## src/rtl/iopmp_err_capture.sv

```systemverilog
// rtl/iopmp_err_capture.sv - IOPMP error-report capture, first-fault record, irq and TL-UL denial response
// Optional feature macro: IOPMP_MFR_EN (multi-fault record windows, ERR_MFR read port)
module iopmp_err_capture #(
  parameter int ADDR_W   = 34,
  parameter int RRID_W   = 16,
  parameter int SRC_W    = 8,
  parameter int SZ_W     = 2,
  parameter int RRID_NUM = 32
) (
  input  logic              clk_i,
  input  logic              rst_ni,
  input  logic              rep_valid_i,
  output logic              rep_ready_o,
  input  logic [1:0]        rep_ttype_i,
  input  logic [2:0]        rep_etype_i,
  input  logic [ADDR_W-1:0] rep_addr_i,
  input  logic [RRID_W-1:0] rep_rrid_i,
  input  logic [15:0]       rep_eid_i,
  input  logic              rep_sup_irq_i,
  input  logic              rep_sup_err_i,
  input  logic [SRC_W-1:0]  rep_src_i,
  input  logic [SZ_W-1:0]   rep_size_i,
  input  logic [7:0]        cfg_i,
  input  logic              v_clr_i,
  output logic [31:0]       reqinfo_o,
  output logic [31:0]       reqaddr_o,
  output logic [31:0]       reqaddrh_o,
  output logic [31:0]       reqid_o,
  output logic              irq_o,
  output logic              d_valid_o,
  input  logic              d_ready_i,
  output logic [2:0]        d_opcode_o,
  output logic              d_error_o,
  output logic [SRC_W-1:0]  d_source_o,
  output logic [SZ_W-1:0]   d_size_o,
`ifdef IOPMP_MFR_EN
  output logic [31:0]       err_mfr_o,
  input  logic              mfr_rd_i,
`endif
  output logic [31:0]       d_data_o
);

  typedef enum logic {ST_IDLE, ST_RESP} state_e;

  localparam logic RRID_NUM_OK = ((RRID_NUM % 16) == 0);

  state_e state_q, state_d;

  logic        accept;
  logic        recordable;
  logic        v_eff;
  logic        capture;
  logic        sv_hit;
  logic        ty_ie;
  logic        ty_re;
  logic        resp_op;
  logic        resp_err;
  logic        svc;
  logic [31:0] addr_hi;

  logic              v_q;
  logic [1:0]        ttype_q;
  logic [2:0]        etype_q;
  logic [31:0]       addr_lo_q;
  logic [31:0]       addr_hi_q;
  logic [RRID_W-1:0] rrid_q;
  logic [15:0]       eid_q;
  logic              irq_q;

  logic              op_q;
  logic              err_q;
  logic [SRC_W-1:0]  src_q;
  logic [SZ_W-1:0]   size_q;

  assign rep_ready_o = (state_q == ST_IDLE);
  assign accept      = rep_valid_i & rep_ready_o;
  assign recordable  = (rep_ttype_i != 2'b00);
  // A clear in the same cycle as an accept frees the record for the new fault
  assign v_eff       = v_q & ~v_clr_i;
  assign capture     = accept & recordable & ~v_eff;
  assign sv_hit      = accept & recordable & v_eff;

  generate
    if (ADDR_W > 34) begin : g_addr_hi
      assign addr_hi = 32'(rep_addr_i[ADDR_W-1:34]);
    end else begin : g_addr_hi_zero
      assign addr_hi = 32'h0;
    end
  endgenerate

  // Report FSM state register
  always_ff @(posedge clk_i) begin
    if (!rst_ni) state_q <= ST_IDLE;
    else         state_q <= state_d;
  end

  // Report FSM next state: accept in IDLE, hold response until D handshake
  always_comb begin
    state_d = state_q;
    case (state_q)
      ST_IDLE: if (accept)    state_d = ST_RESP;
      ST_RESP: if (d_ready_i) state_d = ST_IDLE;
      default:                state_d = ST_IDLE;
    endcase
  end

  // Select per-transaction-type irq/response enables and response opcode
  always_comb begin
    ty_ie   = 1'b0;
    ty_re   = 1'b0;
    resp_op = 1'b0;
    case (rep_ttype_i)
      2'b01: begin ty_ie = cfg_i[2]; ty_re = cfg_i[5]; resp_op = 1'b1; end
      2'b10: begin ty_ie = cfg_i[3]; ty_re = cfg_i[6]; resp_op = 1'b0; end
      2'b11: begin ty_ie = cfg_i[4]; ty_re = cfg_i[7]; resp_op = 1'b1; end
      default: begin ty_ie = 1'b0; ty_re = 1'b0; resp_op = 1'b0; end
    endcase
  end

  // Reserved ttype always gets a bus error; otherwise error unless suppressed
  assign resp_err = ~recordable | (~rep_sup_err_i & ~ty_re);

  // D-channel response fields latched at accept, held stable through RESP
  always_ff @(posedge clk_i) begin
    if (!rst_ni) begin
      op_q   <= 1'b0;
      err_q  <= 1'b0;
      src_q  <= '0;
      size_q <= '0;
    end else if (accept) begin
      op_q   <= resp_op;
      err_q  <= resp_err;
      src_q  <= rep_src_i;
      size_q <= rep_size_i;
    end
  end

  // First-fault record; a clear drops only v, fields hold until next capture
  always_ff @(posedge clk_i) begin
    if (!rst_ni) begin
      v_q       <= 1'b0;
      ttype_q   <= 2'b00;
      etype_q   <= 3'b000;
      addr_lo_q <= 32'h0;
      addr_hi_q <= 32'h0;
      rrid_q    <= '0;
      eid_q     <= 16'h0;
    end else begin
      if (v_clr_i) v_q <= 1'b0;
      if (capture) begin
        v_q       <= 1'b1;
        ttype_q   <= rep_ttype_i;
        etype_q   <= rep_etype_i;
        addr_lo_q <= rep_addr_i[33:2];
        addr_hi_q <= addr_hi;
        rrid_q    <= rep_rrid_i;
        eid_q     <= rep_eid_i;
      end
    end
  end

  // Level irq: set by an enabled, unsuppressed capture; held while v; ie gates it
  always_ff @(posedge clk_i) begin
    if (!rst_ni) irq_q <= 1'b0;
    else         irq_q <= cfg_i[1] & ((irq_q & ~v_clr_i) |
                                      (capture & ty_ie & ~rep_sup_irq_i));
  end

`ifdef IOPMP_MFR_EN
  localparam int NWIN  = RRID_NUM / 16;
  localparam int WIN_W = (NWIN > 1) ? $clog2(NWIN) : 1;

  logic [RRID_NUM-1:0] svw_q;
  logic [RRID_NUM-1:0] svw_set;
  logic [RRID_NUM-1:0] svw_clr;
  logic [WIN_W-1:0]    svi_q;
  logic [31:0]         mfr_q;
  logic                found;
  logic [WIN_W-1:0]    found_idx;
  logic [15:0]         found_win;
  int                  j;

  // Scan windows forward from svi with wrap; build set/clear masks
  always_comb begin
    found     = 1'b0;
    found_idx = '0;
    found_win = 16'h0;
    j         = 0;
    svw_set   = '0;
    svw_clr   = '0;
    for (int i = 0; i < NWIN; i++) begin
      j = int'(svi_q) + i;
      if (j >= NWIN) j = j - NWIN;
      if (!found && (svw_q[j*16 +: 16] != 16'h0)) begin
        found     = 1'b1;
        found_idx = WIN_W'(j);
        found_win = svw_q[j*16 +: 16];
      end
    end
    if (mfr_rd_i && found) begin
      for (int w = 0; w < NWIN; w++) begin
        if (w == int'(found_idx)) svw_clr[w*16 +: 16] = 16'hFFFF;
      end
    end
    if (sv_hit && (int'(rep_rrid_i) < RRID_NUM)) begin
      svw_set = RRID_NUM'(1) << rep_rrid_i;
    end
  end

  // Subsequent-violation windows and ERR_MFR read-out register
  always_ff @(posedge clk_i) begin
    if (!rst_ni) begin
      svw_q <= '0;
      svi_q <= '0;
      mfr_q <= 32'h0;
    end else begin
      svw_q <= (svw_q & ~svw_clr) | svw_set;
      if (mfr_rd_i) begin
        mfr_q <= {found, 3'b000, 12'(found ? found_idx : svi_q), found_win};
        if (found) svi_q <= found_idx;
      end
    end
  end

  assign svc       = |svw_q;
  assign err_mfr_o = mfr_q;

  logic unused_bits;
  assign unused_bits = ^{rep_addr_i[1:0], cfg_i[0], RRID_NUM_OK};
`else
  assign svc = 1'b0;

  logic unused_bits;
  assign unused_bits = ^{rep_addr_i[1:0], cfg_i[0], RRID_NUM_OK, sv_hit};
`endif

  assign reqinfo_o  = {24'h0, svc, etype_q, 1'b0, ttype_q, v_q};
  assign reqaddr_o  = addr_lo_q;
  assign reqaddrh_o = addr_hi_q;
  assign reqid_o    = {eid_q, 16'(rrid_q)};
  assign irq_o      = irq_q;

  assign d_valid_o  = (state_q == ST_RESP);
  assign d_opcode_o = {2'b00, op_q};
  assign d_error_o  = err_q;
  assign d_source_o = src_q;
  assign d_size_o   = size_q;
  assign d_data_o   = 32'h0;

endmodule

```

## config.mk

```make
export PLATFORM = asap7
export DESIGN_NAME = iopmp_err_capture
export DESIGN_NICKNAME = d
export VERILOG_FILES = /design/src/rtl/iopmp_err_capture.sv
export SDC_FILE = /design/constraint.sdc
export NUM_CORES = 1
export LEC_CHECK = 0
export BUFFER_PORTS_ARGS = -buffer_cell BUFx3_ASAP7_75t_R
export CELL_PAD_IN_SITES_DETAIL_PLACEMENT = 1
export CELL_PAD_IN_SITES_GLOBAL_PLACEMENT = 1
export CORE_MARGIN = 0.5
export CORE_UTILIZATION = 34
export CORNER = BC
export DETAILED_ROUTE_END_ITERATION = 16
export GPL_ROUTABILITY_DRIVEN = 0
export GPL_TIMING_DRIVEN = 0
export PLACE_DENSITY = 0.85
export SLEW_MARGIN = 10
export SYNTH_ARGS = -nofsm -noshare
export SYNTH_HDL_FRONTEND = slang
export SYNTH_SLANG_ARGS = --single-unit
```

## constraint.sdc

```tcl
# times in ps, capacitances in fF
create_clock -name clk_i -period 360 [get_ports clk_i]
set_input_delay 18 -clock clk_i [delete_from_list [all_inputs] [get_ports clk_i]]
set_output_delay 18 -clock clk_i [all_outputs]
set_load 2 [all_outputs]
```

Word-level counts from Yosys, hierarchy flattened. Cells that the tools add are included.

Register bits after elaboration: 84. Bits in latches: 0. Bits in writable memories: 0. Word-level logic and storage cells: 44. Bits in read-only memories: 0. Memories kept: 0. Output and inout port bits: 177. Input bits: 96.

Reductions and logical operators: 3. Div/mod/pow operators: 0. $lt $le $gt $ge: 0. Equality and inequality tests: 3. Shift-type cells: 0. Multiplexer cells: 8. Bitwise logic cells: 18. Multipliers: 0. $add $sub $neg: 0.

Operators with widths (count): $and 1x1->1 (9); $not 1->1 (7); $pmux 1 s3 (2); $mux 1 (5); $eq 2x2->1 const B (2); $reduce_bool 2->1 (2); $eq 2x1->1 const B (1); $or 1x1->1 (2); $pmux 1 s2 (1); $reduce_or 2->1 (1).

Depth between registers and ports, before layout.
Depth in word-level cells: 8. Gate-level depth with buffers: 6. Gate-level depth less buffers: 4.

Worst setup path after synthesis. Ideal clock, no wire load.

Path type: register to register. Start point: reg state_q, in the netlist d_valid_o. End point: reg addr_lo_q[10], in the netlist reqaddr_o[10]. Library setup time: 15.2 ps. Clock period less this slack: 182.3 ps. Stages on the path, launching flop included: 7. Setup slack: 177.7 ps. Arrival: 167.1 ps. Data required time: 344.8 ps. Buffers on the path: 2. Cells stage by stage: DFFHQNx1 -> OA211x2 -> OAI21x1 -> BUFx6f -> BUFx6f -> OR2x2 -> OA211x2.

Longest elaborated chain between the ends: 4.

Ends and longest elaborated chain: start: declaration (line 47) `state_e state_q, state_d;`; start signal: assignment (line 94) `else state_q <= state_d;`; $not 1->1; $and 1x1->1 (line 76) `assign accept = rep_valid_i & rep_ready_o;`; $and 1x1->1; $and 1x1->1 (line 80) `assign capture = accept & recordable & ~v_eff;`; end signal: assignment (line 154) `addr_lo_q <= rep_addr_i[33:2];`; end: declaration (line 64) `logic [31:0] addr_lo_q;`.

No other way between the ends. A chain may end at the register's enable or synchronous reset.

Final worst setup path.
Start point: reg state_q, in the netlist d_valid_o. End point: reg rrid_q[3].

Longest elaborated chain between the ends: 4.

Ends and longest elaborated chain: $not 1->1; $and 1x1->1 (line 76); $and 1x1->1; $and 1x1->1 (line 80); end signal: assignment (line 156) `rrid_q <= rep_rrid_i;`; end: declaration (line 66) `logic [RRID_W-1:0] rrid_q;`.

No other way between the ends.

==> flow_metrics.py <==
metrics = {
    "outcome": {
        "status": "finished clean",
    },
    "grt": {
        "grt_pass1_vias": 5009,
        "grt-ovfl-total": 0,
        "grt_start_max_net_pins": 14,
        "grt_usage": 0.09098,
        "use_m3": 0.1844,
        "grt_use_m4": 0.05224,
        "grt_busiest_layer": "M3",
        "grt_pass1_wl_mm": 2.258,
        "grtUsagem2": 0.1664,
    },
    "setup_path": {
        "r2r_cells": 6,
        "crit_arrival_ps": 230,
        "path_delay_family": "compound AO/OA/AOI/OAI gates",
        "cp.depth": 6,
        "slowest_delay_ps": 53,
        "crit_buf_inv": 2,
        "crit_type": "reg -> reg",
        "cp.required_ps": 400,
        "critical_path.cell_chain": "OA211x2, OAI21x1, BUFx6f, BUFx6f, OR2x2, OA211x2",
        "start_kind": "flip-flop",
        "slowest_stage": "DFFHQNx1",
        "crit_fanout": 10,
        "worstSetupEndpointType": "flip-flop",
    },
    "cts": {
        "cts_setup_buffers": 0,
        "cts_sinks": 84,
        "clkSlewWorstSetupHoldPaths_ps": 19,
        "numCtsBuffers": 9,
        "cts_buffer_depth": 2,
        "cts_tree": "built",
        "ctsHtreeMaxLevel": 3,
        "cts_root_buffer": "BUFx4",
        "clk_latency_ps": 47,
    },
    "sta": {
        "skew_ps": 2.663,
        "tightest_slew_ps": 42.21,
        "setup_slack_ps": 169.6,
        "min_period_ps": 190.4,
        "drv_slew": 0,
        "finalCritPeriodShare": 0.5288,
        "setup_violations": 0,
        "fmaxAchievable_mhz": 5253,
        "worst_slew_margin_rel": 0.8681,
        "hold_viol_final": 0,
        "rsz0062_at_grt": "false",
        "fin_tns_setup_ps": 0,
    },
    "floorplan": {
        "die_height_um": 13.84,
        "rows": 47,
        "start_util": 0.3452,
        "io_pins": 273,
        "die_w_um": 13.84,
        "die_area_um2": 191.5,
        "core-area_um2": 162.4,
    },
    "detailed_routing": {
        "drc": 0,
        "final_antenna_net_count": 0,
        "wl_per_cell_um": 1.644,
        "first_iter_violations": 75,
        "drt-total-wl_mm": 1.419,
        "drtPass1Iterations": 2,
        "via_per_inst": 5.437,
        "via_count": 4692,
    },
    "yosys": {
        "yosys-top-cells-area": "DFFHQNx1 44%, OA211x2 16%, BUFx2 14%",
        "yosys_register_bits": 84,
        "synthCells": 474,
        "synthDominantCellAreaShare": 0.4369,
        "synth.avg_cell_area_um2": 0.1183,
        "synth.distinct_cells": 19,
        "syn_area_um2": 56.06,
        "yosys.area.top_type": "DFFHQNx1",
        "synth-seq-area-share": 0.4369,
        "yosysWarnings": 1,
    },
    "cells_and_area": {
        "nNetsFinal": 860,
        "drive_gt1_frac": 0.6372,
        "syn2layout_area_growth_pct": 44.94,
        "n_fill_cell": 1228,
        "antennaDiodeCount": 0,
    },
    "min_path": {
        "whs_path_depth": 2,
        "hold_path.class": "in -> reg",
    },
    "power_and_ir_drop": {
        "leakage_nw": 54.57,
        "p_total_mw": 0.9220,
        "vdd_drop_max_v": 0.003164,
        "power.density_nw_per_um2": 11350,
    },
    "placement": {
        "dp_slack_ps": 165.3,
        "portBuffers": 176,
        "dpl.hpwl_mm": 1.177,
    },
    "run": {
        "maxCapViolCount": 0,
    },
}
cells in the mapped netlist (all sizes together):
cell type  number
AND2            5
AND4            1
AO21            2
AO22            1
AO221           1
AO32            1
AOI221          1
BUF           119
DFFHQN         84
INV            87
NAND2           2
NOR2            6
OA21            6
OA211          79
OAI21           1
OR2            77
TIELO           1
timing repair:
item | 4_1_cts | 5_1_grt
resized for setup | 0 | 0
endpoints found under the setup margin | 0 | 0
hold buffers | 12 | 0
hold endpoints to repair | 6 | 0
final cells by class:
cell class                 instances  area, um^2  share of cell area
tie                               92       4.024             0.04952
clock inverter                     1     0.07290           0.0008972
tap                               94       2.741             0.03373
inverter                          87       3.805             0.04683
multi-input combinational        183       18.69              0.2300
sequential                        84       24.49              0.3015
timing repair buffer             188       16.27              0.2003
buffer                           119       9.025              0.1111
clock buffer                      15       2.129             0.02620
path summary, 6_finish.rpt:
kind	endpoint	from	slack [ps]
setup / recovery	rrid_q[3]	d_valid_o	170
hold / removal	reqaddr_o[19]	rst_ni	4
setup reg to reg	rrid_q[3]	d_valid_o	170
hold reg to reg	op_q	op_q	52
per-stage QoR:
step / instances / utilization / hold slack [ps] / instance area [um^2]
floorplan: 565 / - / 23.20 / 60.04
global placement: 835 / 0.4814 / 34.85 / 78.18
detailed placement: 835 / 0.4814 / 35.15 / 78.18
CTS: 863 / 0.5003 / 1.026 / 81.25
global route: 863 / 0.5003 / 0.04192 / 81.25
finish: 863 / 0.5003 / 3.511 / 81.25
flip-flops by register name (all words and copies together) (netlist names):
register	count
ttype_q	2
d_source_o	8
reqaddr_o	32
irq_o	1
d_error_o	1
d_valid_o	1
v_q	1
eid_q	16
op_q	1
d_size_o	2
etype_q	3
rrid_q	16
kinds of logic (layout without fill, tap and decap cells):
kind of cell | after synthesis | after routing | synth area share
buffers and inverters | 206 | 410 | 0.2289
AOI/OAI and AO/OA | 92 | 92 | 0.1912
and+or+nand+nor | 91 | 91 | 0.1423
DFF | 84 | 84 | 0.4369
other | 1 | 92 | 0.0007802
metal layers:
metal	share of wire	wire length (um)
M5	0.069	98
M7	0	0
M4	0.12	173
M6	0	0
M2	0.34	480
M3	0.47	667
worst reg2reg max path, stage delays in order, from the launching register on:
cell and delay, ps:
DFFHQNx1 53, OA211x2 43, OAI21x1 13, BUFx6f 21, BUFx6f 17, OR2x2 16
OA211x2 19
power by group:
part | internal, mW | total [mW] | switching (mW)
registers | 0.390 | 0.400 | 0.00970
clock network | 0.152 | 0.273 | 0.121
logic | 0.141 | 0.249 | 0.108
cells in the final DEF (no fill, tap or decap):
cell / netlist / routed
OR2x2: 77 / 77
BUFx4: 0 / 9
INVx1: 87 / 87
OA211x2: 79 / 79
DFFHQNx1: 84 / 84
TIELOx1: 1 / 92
AO21x1: 2 / 2
OAI21x1: 1 / 1
BUFx12: 0 / 2
BUFx2: 111 / 124
NOR2x1: 6 / 6
BUFx6f: 4 / 4
AND2x2: 5 / 5
AND4x1: 1 / 1
AOI221x1: 1 / 1
NAND2x1: 2 / 2
AO22x1: 1 / 1
INVx3: 0 / 1
AO32x1: 1 / 1
BUFx3: 4 / 180
BUFx24: 0 / 1
AO221x1: 1 / 1
BUFx4f: 0 / 2
OA21x2: 6 / 6
No activity file was read; power rests on OpenSTA's default activity.
